### config.mk
export PLATFORM = asap7
export DESIGN_NAME = exception_ctrl
export DESIGN_NICKNAME = d
export VERILOG_FILES = /design/src/rtl/exception_ctrl.sv
export SDC_FILE = /design/constraint.sdc
export NUM_CORES = 1
export LEC_CHECK = 0
export BUFFER_PORTS_ARGS = -buffer_cell BUFx2_ASAP7_75t_R
export CAP_MARGIN = 20
export CORE_MARGIN = 1
export CORE_UTILIZATION = 50
export CORNER = BC
export CTS_CLUSTER_DIAMETER = 15
export DETAILED_ROUTE_END_ITERATION = 12
export PLACE_DENSITY = 0.83
export SKIP_LAST_GASP = 1
export SLEW_MARGIN = 10
export SYNTH_ARGS = -nofsm -noshare
export SYNTH_HDL_FRONTEND = slang
export SYNTH_SLANG_ARGS = --single-unit
export TNS_END_PERCENT = 20
### constraint.sdc
# times in ps, capacitances in fF
create_clock -name clock -period 290 [get_ports clock]
set_clock_uncertainty 20 [all_clocks]
set_input_delay 14.5 -clock clock [delete_from_list [all_inputs] [get_ports clock]]
set_output_delay 14.5 -clock clock [all_outputs]
set_load 3 [all_outputs]
### src/rtl/exception_ctrl.sv
// exception_ctrl: CP0 exception/interrupt sequencer at the write-back end of
// the pipeline. Picks at most one event per cycle (exception, eret or
// interrupt), updates Status/Cause/EPC, and drives a FLUSH_CYCLES-wide
// pipeline flush with a one-cycle PC redirect to the handler or to EPC.
module exception_ctrl #(
    parameter logic [31:0] HANDLER_ADDR = 32'h0000_F500,
    parameter int unsigned FLUSH_CYCLES = 2
) (
    input  logic        clock,
    input  logic        reset,
    input  logic        wb_valid,
    input  logic        wb_overflow,
    input  logic        wb_divide_zero,
    input  logic        wb_syscall,
    input  logic        wb_break,
    input  logic        wb_reserved_instruction,
    input  logic        wb_eret,
    input  logic        wb_mtc0,
    input  logic [31:0] wb_pc,
    input  logic [31:0] wb_opcplus4,
    input  logic [4:0]  wb_rd,
    input  logic [31:0] wb_rt_value,
    input  logic [5:0]  ext_int,
    output logic        flush,
    output logic        pc_redirect,
    output logic [31:0] redirect_pc,
    output logic        back_from_eret,
    output logic [31:0] cp0_rdata,
    output logic [31:0] status,
    output logic [31:0] cause,
    output logic [31:0] epc
);

    localparam logic [4:0] EXC_INT  = 5'd0;
    localparam logic [4:0] EXC_DIVZ = 5'd7;
    localparam logic [4:0] EXC_SYS  = 5'd8;
    localparam logic [4:0] EXC_BRK  = 5'd9;
    localparam logic [4:0] EXC_RI   = 5'd10;
    localparam logic [4:0] EXC_OV   = 5'd12;

    localparam logic [4:0] IDX_STATUS = 5'd12;
    localparam logic [4:0] IDX_CAUSE  = 5'd13;
    localparam logic [4:0] IDX_EPC    = 5'd14;

    // Counter start value: the entry cycle counts as the first flush cycle.
    localparam logic [2:0] CNT_INIT = 3'(FLUSH_CYCLES - 1);

    typedef enum logic {
        S_IDLE,
        S_FLUSH
    } state_t;

    state_t      r_state;
    logic [2:0]  r_cnt;
    logic        r_ie;
    logic        r_exl;
    logic [5:0]  r_im;
    logic [4:0]  r_exc_code;
    logic [1:0]  r_sw;
    logic [5:0]  r_ip;
    logic [31:0] r_epc;
    logic        r_flush;
    logic        r_pc_redirect;
    logic [31:0] r_redirect_pc;
    logic        r_back_from_eret;

    logic        w_idle;
    logic        w_sync_exc;
    logic [4:0]  w_exc_code;
    logic        w_take_exc;
    logic        w_take_eret;
    logic        w_take_int;
    logic        w_mtc0;

    // Event decode and exception priority (reserved instruction highest).
    // NOTE: every signal assigned in always_comb gets a default first so no
    // path leaves it unassigned, which would otherwise infer a latch.
    always_comb begin
        w_exc_code = EXC_INT;
        if (wb_reserved_instruction) begin
            w_exc_code = EXC_RI;
        end else if (wb_overflow) begin
            w_exc_code = EXC_OV;
        end else if (wb_divide_zero) begin
            w_exc_code = EXC_DIVZ;
        end else if (wb_syscall) begin
            w_exc_code = EXC_SYS;
        end else if (wb_break) begin
            w_exc_code = EXC_BRK;
        end

        w_idle      = (r_state == S_IDLE);
        w_sync_exc  = wb_valid & (wb_reserved_instruction | wb_overflow |
                                  wb_divide_zero | wb_syscall | wb_break);
        w_take_exc  = w_idle & w_sync_exc;
        w_take_eret = w_idle & wb_valid & wb_eret & ~w_sync_exc;
        // Interrupt uses the pre-write IE/IM/EXL, so a same-edge mtc0 to
        // status only takes effect from the following cycle.
        w_take_int  = w_idle & r_ie & ~r_exl & (|(ext_int & r_im)) &
                      ~w_sync_exc & ~(wb_valid & wb_eret);
        w_mtc0      = w_idle & wb_valid & wb_mtc0 & ~w_sync_exc;
    end

    // CP0 register updates, event sequencing and registered flush/redirect.
    // NOTE: sequential state uses non-blocking assignments only; the event
    // updates below deliberately come after the mtc0 writes so that an
    // event on the same edge overrides the register fields it owns.
    always_ff @(posedge clock or posedge reset) begin
        if (reset) begin
            r_state          <= S_IDLE;
            r_cnt            <= '0;
            r_ie             <= 1'b0;
            r_exl            <= 1'b0;
            r_im             <= '0;
            r_exc_code       <= '0;
            r_sw             <= '0;
            r_ip             <= '0;
            r_epc            <= '0;
            r_flush          <= 1'b0;
            r_pc_redirect    <= 1'b0;
            r_redirect_pc    <= '0;
            r_back_from_eret <= 1'b0;
        end else begin
            r_ip             <= ext_int;
            r_pc_redirect    <= 1'b0;
            r_back_from_eret <= 1'b0;

            if (w_mtc0) begin
                case (wb_rd)
                    IDX_STATUS: begin
                        r_im  <= wb_rt_value[15:10];
                        r_exl <= wb_rt_value[1];
                        r_ie  <= wb_rt_value[0];
                    end
                    IDX_CAUSE: r_sw  <= wb_rt_value[9:8];
                    IDX_EPC:   r_epc <= wb_rt_value;
                    default: ;
                endcase
            end

            case (r_state)
                S_IDLE: begin
                    if (w_take_exc || w_take_int || w_take_eret) begin
                        r_state       <= S_FLUSH;
                        r_cnt         <= CNT_INIT;
                        r_flush       <= 1'b1;
                        r_pc_redirect <= 1'b1;
                    end
                    if (w_take_exc) begin
                        r_epc         <= wb_pc;
                        r_exc_code    <= w_exc_code;
                        r_exl         <= 1'b1;
                        r_redirect_pc <= HANDLER_ADDR;
                    end else if (w_take_int) begin
                        if (wb_valid) begin
                            r_epc <= wb_opcplus4;
                        end
                        r_exc_code    <= EXC_INT;
                        r_exl         <= 1'b1;
                        r_redirect_pc <= HANDLER_ADDR;
                    end else if (w_take_eret) begin
                        r_exl            <= 1'b0;
                        r_redirect_pc    <= r_epc;
                        r_back_from_eret <= 1'b1;
                    end
                end
                S_FLUSH: begin
                    if (r_cnt == 3'd0) begin
                        r_state <= S_IDLE;
                        r_flush <= 1'b0;
                    end else begin
                        r_cnt <= r_cnt - 3'd1;
                    end
                end
                default: begin
                    r_state <= S_IDLE;
                    r_flush <= 1'b0;
                end
            endcase
        end
    end

    // Architectural register images and combinational mfc0 read port.
    always_comb begin
        status         = 32'd0;
        status[15:10]  = r_im;
        status[1]      = r_exl;
        status[0]      = r_ie;

        cause          = 32'd0;
        cause[15:10]   = r_ip;
        cause[9:8]     = r_sw;
        cause[6:2]     = r_exc_code;

        epc            = r_epc;

        case (wb_rd)
            IDX_STATUS: cp0_rdata = status;
            IDX_CAUSE:  cp0_rdata = cause;
            IDX_EPC:    cp0_rdata = r_epc;
            default:    cp0_rdata = 32'd0;
        endcase
    end

    assign flush          = r_flush;
    assign pc_redirect    = r_pc_redirect;
    assign redirect_pc    = r_redirect_pc;
    assign back_from_eret = r_back_from_eret;

endmodule

==> results of run 1 <==
## sequential cells by signal, indices dropped and copies added (netlist names)
| name | flops |
|---|---|
| back_from_eret | 1 |
| epc | 32 |
| flush | 1 |
| pc_redirect | 1 |
| r_cnt | 3 |
| r_exc_code | 4 |
| r_exl | 1 |
| r_ie | 1 |
| r_im | 6 |
| r_ip | 6 |
| r_state | 1 |
| r_sw | 2 |
| redirect_pc | 32 |
## report_power, final
group | internal, mW | total, mW | switching (mW)
Clock | 0.0915 | 0.275 | 0.183
Combinational | 0.541 | 1.07 | 0.524
Sequential | 0.541 | 0.613 | 0.0726
Total | 1.17 | 1.95 | 0.780
## logic make-up after synthesis
kind of cell	count (synthesis)	share of synthesized area
flip-flops	91	0.4242
other	2	0.001076
AND/OR/NAND/NOR	174	0.1931
XOR/XNOR	1	0.001972
AO/OA/AOI/OAI	140	0.2394
buffers and inverters	193	0.1402
## path summary, 6_finish.rpt
| kind | from | to | slack (ps) | depth (start not counted) |
|---|---|---|---|---|
| setup / recovery | r_state | epc[0] | 5 | 8 |
| hold / removal | wb_pc[23] | epc[23] | 1 | 5 |
| setup reg to reg | r_state | epc[0] | 5 | 8 |
| hold reg to reg | flush | flush | 31 | 2 |
| max in group asynchronous | reset | redirect_pc[6] | 204 | 6 |
| min in group asynchronous | reset | epc[12] | 6 | 6 |
## routing by layer
metal  wire [um]  up-vias  track usage
M7             0        -            0
M3          1355      884       0.3050
M6             0        0            0
M1             -     2977            -
M2           757     4328       0.2843
M4           391      190      0.04855
M5           190        2      0.06409
## worst max-delay path, cell delays in order, from the launching register on
cell and delay, ps:
DFFASRHQNx1 59, NAND2x1 19, OR5x1 20, AO31x2 22, BUFx3 33, AND2x2 32, AO221x1 20, BUFx2 13
BUFx2 12
## metrics by stage
step / setup slack [ps] / total power [mW] / hold slack (ps) / util
finish: 4.870 / 1.953 / 1.244 / 0.7755
global route: 0.3954 / 2.006 / -0.3125 / 0.7755
CTS: 11.46 / 1.893 / -14.60 / 0.7489
detailed placement: 37.07 / 1.461 / -2.756 / 0.6448
global placement: 39.17 / 1.455 / -2.748 / 0.6448
floorplan: 69.96 / 1.253 / -15.47 / -
## repair_timing
action / CTS / global route
endpoints found under the hold margin: 87 / 27
endpoints found under the setup margin: 0 / 6
setup buffers: 0 / 2
hold buffers: 204 / 55
## cells in the final DEF, fill, tap and decap left out, types with 26 or more instances in the layout
master,n
OA221x2,26
OR3x1,67
DFFASRHQNx1,91
TIELOx1,44
INVx1,106
OA211x2,26
NAND2x1,45
OA21x2,45
TIEHIx1,91
AND2x2,31
BUFx2,494
## layout make-up
| cell class | instances | area [sq um] |
|---|---|---|
| Timing Repair Buffer | 509 | 37.56 |
| Fill cell | 686 | 35.39 |
| Multi-Input combinational cell | 315 | 35.34 |
| Sequential cell | 91 | 34.50 |
| Tie cell | 135 | 5.905 |
| Inverter | 107 | 4.695 |
| Tap cell | 92 | 2.683 |
| Clock buffer | 9 | 0.9185 |
| Clock inverter | 7 | 0.6269 |
==> impl_metrics.ini, run 1 <==
[status]
status = complete, no violations

[die]
core_area_sq_um = 157.6
die-height_um = 14.75
rows = 46
die-area_sq_um = 217.6
initial_utilization = 0.5159
ios = 280
die_x_um = 14.75

[flow_run]
max_cap_viol_count = 0

[setup_path]
criticalPathCategory = reg -> reg
cp-end-kind = flop
cp.required_ps = 307
start_kind = flop
cp_max_fo = 33
arrival_ps = 302

[clock_tree]
h-tree-depth = 3
numCtsBuffers = 9
ctsResizeCount = 0
path_clk_slew_ps = 22
insertion_delay_ps = 50
clock_sinks = 91
clockBufferDepth = 2
cts_root_buffer = BUFx4
cts_tree = done

[sta]
slew_headroom = 0.5983
fmax_mhz = 3507
finalCritPeriodShare = 0.9832
setup_violations = 0
rsz0062_at_grt = no
tightest_slew_ps = 128.5
finalHoldViolations = 0
setup-tns-final_ps = 0
final-max-slew-violation-count = 0
period_needed_ps = 285.1

[route]
drtIter0Drc = 195
vias = 8381
dr.pass1.iters = 5
final_antenna_net_count = 0
drc = 0
wire_per_inst_um = 2.130
vias_per_cell = 6.625
totalWireLength_um = 2695

[layout]
fin_cells = 1265
nNetsFinal = 1285
final_layout_size_suffix_gt1_frac = 0.5686
finish.instance_area_sq_um = 122.2
n_antenna_cell = 0
syn2layout_area_growth_pct = 50.31

[place]
placedInstanceArea_sq_um = 101.6
dp_hpwl_um = 1716
io_buffer_count = 235
dpl.cell_count = 988
gp_congestion = 0.5929

[global_routing]
grt_first_pass_wirelength_um = 3890
overflow = 0
track_usage = 0.1438
grt_pass1_vias = 7607
grt_max_degree = 47

[synth]
synth_area_leaders = DFFASRHQNx1, OA221x2, OR3x1, BUFx2, INVx1
synth_cell_type_count = 32
syn_area_sq_um = 81.31
synth_area_leader_cell = DFFASRHQNx1
ys_ff_latch = 91
seq_area_frac_synth = 0.4242
synth.top_cells.by_count = INVx1, DFFASRHQNx1, BUFx2, OR3x1
synthCells = 601
synth_ff_type = DFFASRHQNx1
synth.most_common_cell = INVx1
synth_top_area_frac = 0.4242
ys_warn_count = 1
async_flop_share = 1.000
postSynthAreaPerCell_sq_um = 0.1353

[power_and_ir_drop]
leakage_nw = 63.74
powerDensity_mw_per_mm2 = 15980
max-vdd-ir-drop_uv = 5165

[hold_path]
hold_class = in -> reg
Note: power is estimated with default switching activity, not from simulation.
==> run 2, diff against run 1 <==
--- a/config.mk
+++ b/config.mk
@@ -13,4 +13,5 @@
 export CTS_CLUSTER_DIAMETER = 15
 export DETAILED_ROUTE_END_ITERATION = 12
+export GPL_TIMING_DRIVEN = 0
 export PLACE_DENSITY = 0.83
 export SKIP_LAST_GASP = 1
--- a/constraint.sdc
+++ b/constraint.sdc
@@ -4,3 +4,3 @@
 set_input_delay 14.5 -clock clock [delete_from_list [all_inputs] [get_ports clock]]
 set_output_delay 14.5 -clock clock [all_outputs]
-set_load 3 [all_outputs]
+set_load 5 [all_outputs]
==> impl_metrics.ini, run 2 (synthesis gave the netlist of run 1 again) <==
[status]
status = complete, no violations

[route]
vias = 8669
wire_per_inst_um = 2.143
wl_m3_um = 1433
wl_m2_um = 790
dr.pass1.iters = 6
final_antenna_net_count = 0
drtIter0Drc = 174
drc = 0
wl_m4_um = 429
totalWireLength_um = 2854
vias_per_cell = 6.508

[clock_tree]
cts_tree = done
numCtsBuffers = 9
h-tree-depth = 3
clock_sinks = 91
cts_setup_buffers = 0
ctsResizeCount = 0
cts_root_buffer = BUFx4
insertion_delay_ps = 50
clockBufferDepth = 2
path_clk_slew_ps = 21

[place]
dp_hpwl_um = 1882
io_buffer_count = 234
placedInstanceArea_sq_um = 107.5
gp_congestion = 0.5975
dpl.cell_count = 1062

[sta]
setup_violations = 0
tightest_slew_ps = 84.38
fmax_mhz = 3652
final-max-slew-violation-count = 0
setup-tns-final_ps = 0
finalHoldViolations = 0
rsz0062_at_grt = no
slew_headroom = 0.7363
finalCritPeriodShare = 0.9441
period_needed_ps = 273.8

[hold_path]
min_to = epc[28]
worstHoldStart = wb_opcplus4[28]
hold_path_depth = 5
hold_class = in -> reg

[power_and_ir_drop]
p_int_mw = 1.205
max-vdd-ir-drop_uv = 5368
power_mw = 2.074
p_sw_frac = 0.4189
clkPwrFrac = 0.140
leakage_nw = 69.50
p_seq_frac = 0.294
powerDensity_mw_per_mm2 = 16240
power_frac_comb = 0.566
switching_power_mw = 0.8689

[setup_path]
start_kind = flop
cp.required_ps = 317
r2r-start = r_state
rr_worst_depth = 10
r2r_end = epc[4]
arrival_ps = 301
cp-end-kind = flop
r2r_setup_slack_ps = 16
cp_max_fo = 10
criticalPathCategory = reg -> reg

[global_routing]
grt_pass1_vias = 8103
track_usage = 0.1534
grt_max_degree = 39
overflow = 0
grt_first_pass_wirelength_um = 4110

[layout]
fin_cells = 1332
syn2layout_area_growth_pct = 57.11
nNetsFinal = 1352
final_layout_size_suffix_gt1_frac = 0.5911
finish.instance_area_sq_um = 127.8
mostFrequentLayoutCells = BUFx2, INVx1, DFFASRHQNx1, TIEHIx1, OR3x1
n_antenna_cell = 0
mostFrequentLayoutCell = BUFx2

[die]
initial_utilization = 0.5159
rows = 46
die_x_um = 14.75
die-area_sq_um = 217.6
ios = 280
core_area_sq_um = 157.6
die-height_um = 14.75

[flow_run]
max_cap_viol_count = 0
-- run 2: changes by cell type in the layout (fill, tap and decap cells not counted), sizes merged --
cell | before | now
BUF | 518 | 587
INV | 114 | 112
-- run 2: worst max path at each step --
stage | to | depth (start not counted) | start
2_1_floorplan | epc[16] | 8 | r_state
3_3_place_gp | epc[26] | 2 | reset
3_5_place_dp | epc[22] | 7 | wb_reserved_instruction
4_1_cts | r_exl | 10 | r_state
5_1_grt | r_exl | 10 | r_state
6_report | epc[4] | 10 | r_state
-- run 2: metrics by stage --
stage / hold slack [ps] / utilization / setup WS (ps)
6_report: 0.02350 / 0.8105 / 16.21
5_1_grt: -0.3293 / 0.8105 / 9.226
4_1_cts: -13.53 / 0.7930 / 26.02
3_5_place_dp: -2.783 / 0.6822 / 39.07
3_3_place_gp: -2.875 / 0.6781 / 31.13
2_1_floorplan: -15.47 / - / 69.89
-- run 2: critical path, stage by stage (launching register included) --
cell	delay [ps]
DFFASRHQNx1	42
BUFx2	24
NAND2x1	12
OR4x1	28
BUFx2	25
BUFx2	30
OR3x1	24
OA21x2	14
OA221x2	22
BUFx2	13
BUFx2	12
-- run 2: timing repair --
item,4_1_cts,5_1_grt
hold buffers,216,38
endpoints found under the setup margin,0,0
hold endpoints to repair,87,22
-- run 2: layout make-up --
| cell class | instances | area (sq um) |
|---|---|---|
| fillers | 727 | 29.86 |
| well taps | 92 | 2.683 |
| multi-input cells | 315 | 35.33 |
| flip-flops and latches | 91 | 34.50 |
| tie cells | 135 | 5.905 |
| inverters | 107 | 4.695 |
| clock inverters | 5 | 0.4374 |
| repair buffers | 490 | 36.22 |
| clock buffers | 11 | 1.268 |
| plain buffers | 86 | 6.721 |
-- run 2: power by group through the flow --
| stage | clock [mW] | combinational [mW] | sequential [mW] |
|---|---|---|---|
| final | 0.291 | 1.17 | 0.609 |
| after global routing | 0.305 | 1.21 | 0.615 |
| after CTS | 0.291 | 1.13 | 0.608 |
| after detailed placement | 0 | 0.970 | 0.621 |
| after global placement | 0 | 0.960 | 0.622 |
| after floorplan | 0 | 0.734 | 0.611 |
-- run 2: metal layers --
metal / GRT usage / vias up / part of all wire
M6: 0 / 0 / 0.00035
M1: - / 3111 / -
M5: 0.06139 / 2 / 0.069
M4: 0.05466 / 210 / 0.15
M2: 0.3049 / 4443 / 0.28
M7: 0 / - / 0
M3: 0.3272 / 903 / 0.50
==> run 3, diff against run 2 <==
--- a/config.mk
+++ b/config.mk
@@ -6,13 +6,13 @@
 export NUM_CORES = 1
 export LEC_CHECK = 0
-export BUFFER_PORTS_ARGS = -buffer_cell BUFx2_ASAP7_75t_R
 export CAP_MARGIN = 20
 export CORE_MARGIN = 1
-export CORE_UTILIZATION = 50
+export CORE_UTILIZATION = 51
 export CORNER = BC
 export CTS_CLUSTER_DIAMETER = 15
 export DETAILED_ROUTE_END_ITERATION = 12
+export DONT_BUFFER_PORTS = 1
 export GPL_TIMING_DRIVEN = 0
-export PLACE_DENSITY = 0.83
+export PLACE_DENSITY = 0.69
 export SKIP_LAST_GASP = 1
 export SLEW_MARGIN = 10
--- a/constraint.sdc
+++ b/constraint.sdc
@@ -4,3 +4,3 @@
 set_input_delay 14.5 -clock clock [delete_from_list [all_inputs] [get_ports clock]]
 set_output_delay 14.5 -clock clock [all_outputs]
-set_load 5 [all_outputs]
+set_load 0.5 [all_outputs]
==> impl_metrics.ini, run 3 (synthesis gave the netlist of run 1 again) <==
[status]
status = complete, no violations

[global_routing]
grt_pass1_vias = 6685
m2_usage = 0.2876
grt_first_pass_wirelength_um = 3576
top_usage_layer = M2
grt_max_degree = 39
use_m4 = 0.05155
track_usage = 0.1355
use_m3 = 0.2694
overflow = 0

[route]
totalWireLength_um = 2654
wire_per_inst_um = 2.300
drc = 0
final_antenna_net_count = 0
dr.pass1.iters = 4
vias = 7862
vias_per_cell = 6.813
drtIter0Drc = 132

[die]
die_x_um = 14.63
ios = 280
core_area_sq_um = 156.3
initial_utilization = 0.5203
die-height_um = 14.63
rows = 46
die-area_sq_um = 213.9

[setup_path]
cp.required_ps = 305
crit_family = buffers and inverters
cp_max_fo = 10
cp.buffers_inverters = 6
arrival_ps = 298
criticalPathCategory = reg -> reg
path_common_cell = BUFx2
start_kind = flop
slowest_stage = DFFASRHQNx1
slowest_delay_ps = 40
worstPathCellList = BUFx2 -> AND2x2 -> NAND2x1 -> BUFx3 -> NAND2x1 -> BUFx2 -> NOR2x1 -> BUFx2 -> AO221x1 -> BUFx2 -> BUFx2
cp-end-kind = flop

[power_and_ir_drop]
power_frac_comb = 0.514
switching_power_mw = 0.6325
p_int_mw = 1.154
max-vdd-ir-drop_uv = 4373
clkPwrFrac = 0.145
powerDensity_mw_per_mm2 = 15590
leakage_nw = 61.33
p_sw_frac = 0.3539
p_seq_frac = 0.342
power_mw = 1.787

[sta]
tightest_slew_ps = 75.40
finalHoldViolations = 0
final-max-slew-violation-count = 0
setup-tns-final_ps = 0
fin_ws_ps = 7.491
finalCritPeriodShare = 0.9742
setup_violations = 0
rsz0062_at_grt = no
slew_headroom = 0.7644
period_needed_ps = 282.5
fmax_mhz = 3540

[clock_tree]
numCtsBuffers = 9
clock_sinks = 91
cts_root_buffer = BUFx4
cts_tree = done
cts_setup_buffers = 0
clockBufferDepth = 2
insertion_delay_ps = 49
h-tree-depth = 3
path_clk_slew_ps = 21

[place]
io_buffer_count = 0
dpl.cell_count = 828
placedInstanceArea_sq_um = 90.47
dpl_worst_slack_ps = 45.32
dp_hpwl_um = 1815
gp_congestion = 0.6068

[layout]
nNetsFinal = 1176
mostFrequentLayoutCell = BUFx2
finish.instance_area_sq_um = 114.6
n_antenna_cell = 0
nFillCells = 762
fin_cells = 1154
mostFrequentLayoutCells = BUFx2, INVx1, DFFASRHQNx1, TIEHIx1, OR3x1
syn2layout_area_growth_pct = 40.97
final_layout_size_suffix_gt1_frac = 0.5226

[flow_run]
max_cap_viol_count = 0

[hold_path]
hold_class = in -> reg
run 3: final timing paths:
kind / endpoint / slack, ps / from / depth (start not counted)
min in group asynchronous: epc[7] / 5 / reset / 7
max in group asynchronous: epc[4] / 187 / reset / 8
worst min register to register: redirect_pc[10] / 32 / epc[10] / 2
worst min-delay path: r_exc_code[1] / 2 / wb_reserved_instruction / 5
worst max register to register: epc[10] / 7 / r_state / 11
worst max-delay path: epc[10] / 7 / r_state / 11
run 3: cell type report:
type                    count  area [sq um]  area share
inverters                 107         4.695     0.04096
plain buffers              86         6.736     0.05876
clock inverters             2        0.1604    0.001399
flip-flops and latches     91         34.50      0.3009
well taps                  92         2.683     0.02340
clock buffers              12         1.239     0.01081
multi-input cells         315         35.33      0.3082
repair buffers            314         23.39      0.2040
tie cells                 135         5.905     0.05151
run 3: per-stage QoR:
| stage | util | hold WS [ps] |
|---|---|---|
| 2_1_floorplan | - | -15.47 |
| 3_3_place_gp | 0.5747 | -15.39 |
| 3_5_place_dp | 0.5789 | -15.38 |
| 4_1_cts | 0.6667 | -32.58 |
| 5_1_grt | 0.7335 | 0.5776 |
| 6_report | 0.7335 | 2.413 |
run 3: worst register-to-register path, stage by stage, from the launching register on:
cell	delay, ps
DFFASRHQNx1	40
BUFx2	24
AND2x2	25
NAND2x1	34
BUFx3	37
NAND2x1	11
BUFx2	16
NOR2x1	8
BUFx2	14
AO221x1	15
BUFx2	14
BUFx2	12
run 3: per-layer routing:
metal  wire (um)  part of all wire  up-vias
M7             0                 0        -
M6             0                 0        0
M5           182             0.069        0
M3          1266              0.48      833
M4           410              0.15      187
M1             -                 -     2757
M2           794              0.30     4085
run 3: repair_timing:
action | CTS | global route
setup endpoints to repair | 0 | 4
hold buffers | 169 | 143
gates resized for setup | 0 | 1
endpoints found under the hold margin | 144 | 49
run 3: power groups by stage:
stage / Clock (mW) / Sequential (mW) / Combinational [mW]
2_1_floorplan: 0 / 0.611 / 0.527
3_3_place_gp: 0 / 0.624 / 0.598
3_5_place_dp: 0 / 0.621 / 0.608
4_1_cts: 0.259 / 0.609 / 0.778
5_1_grt: 0.272 / 0.615 / 0.954
6_report: 0.259 / 0.611 / 0.918
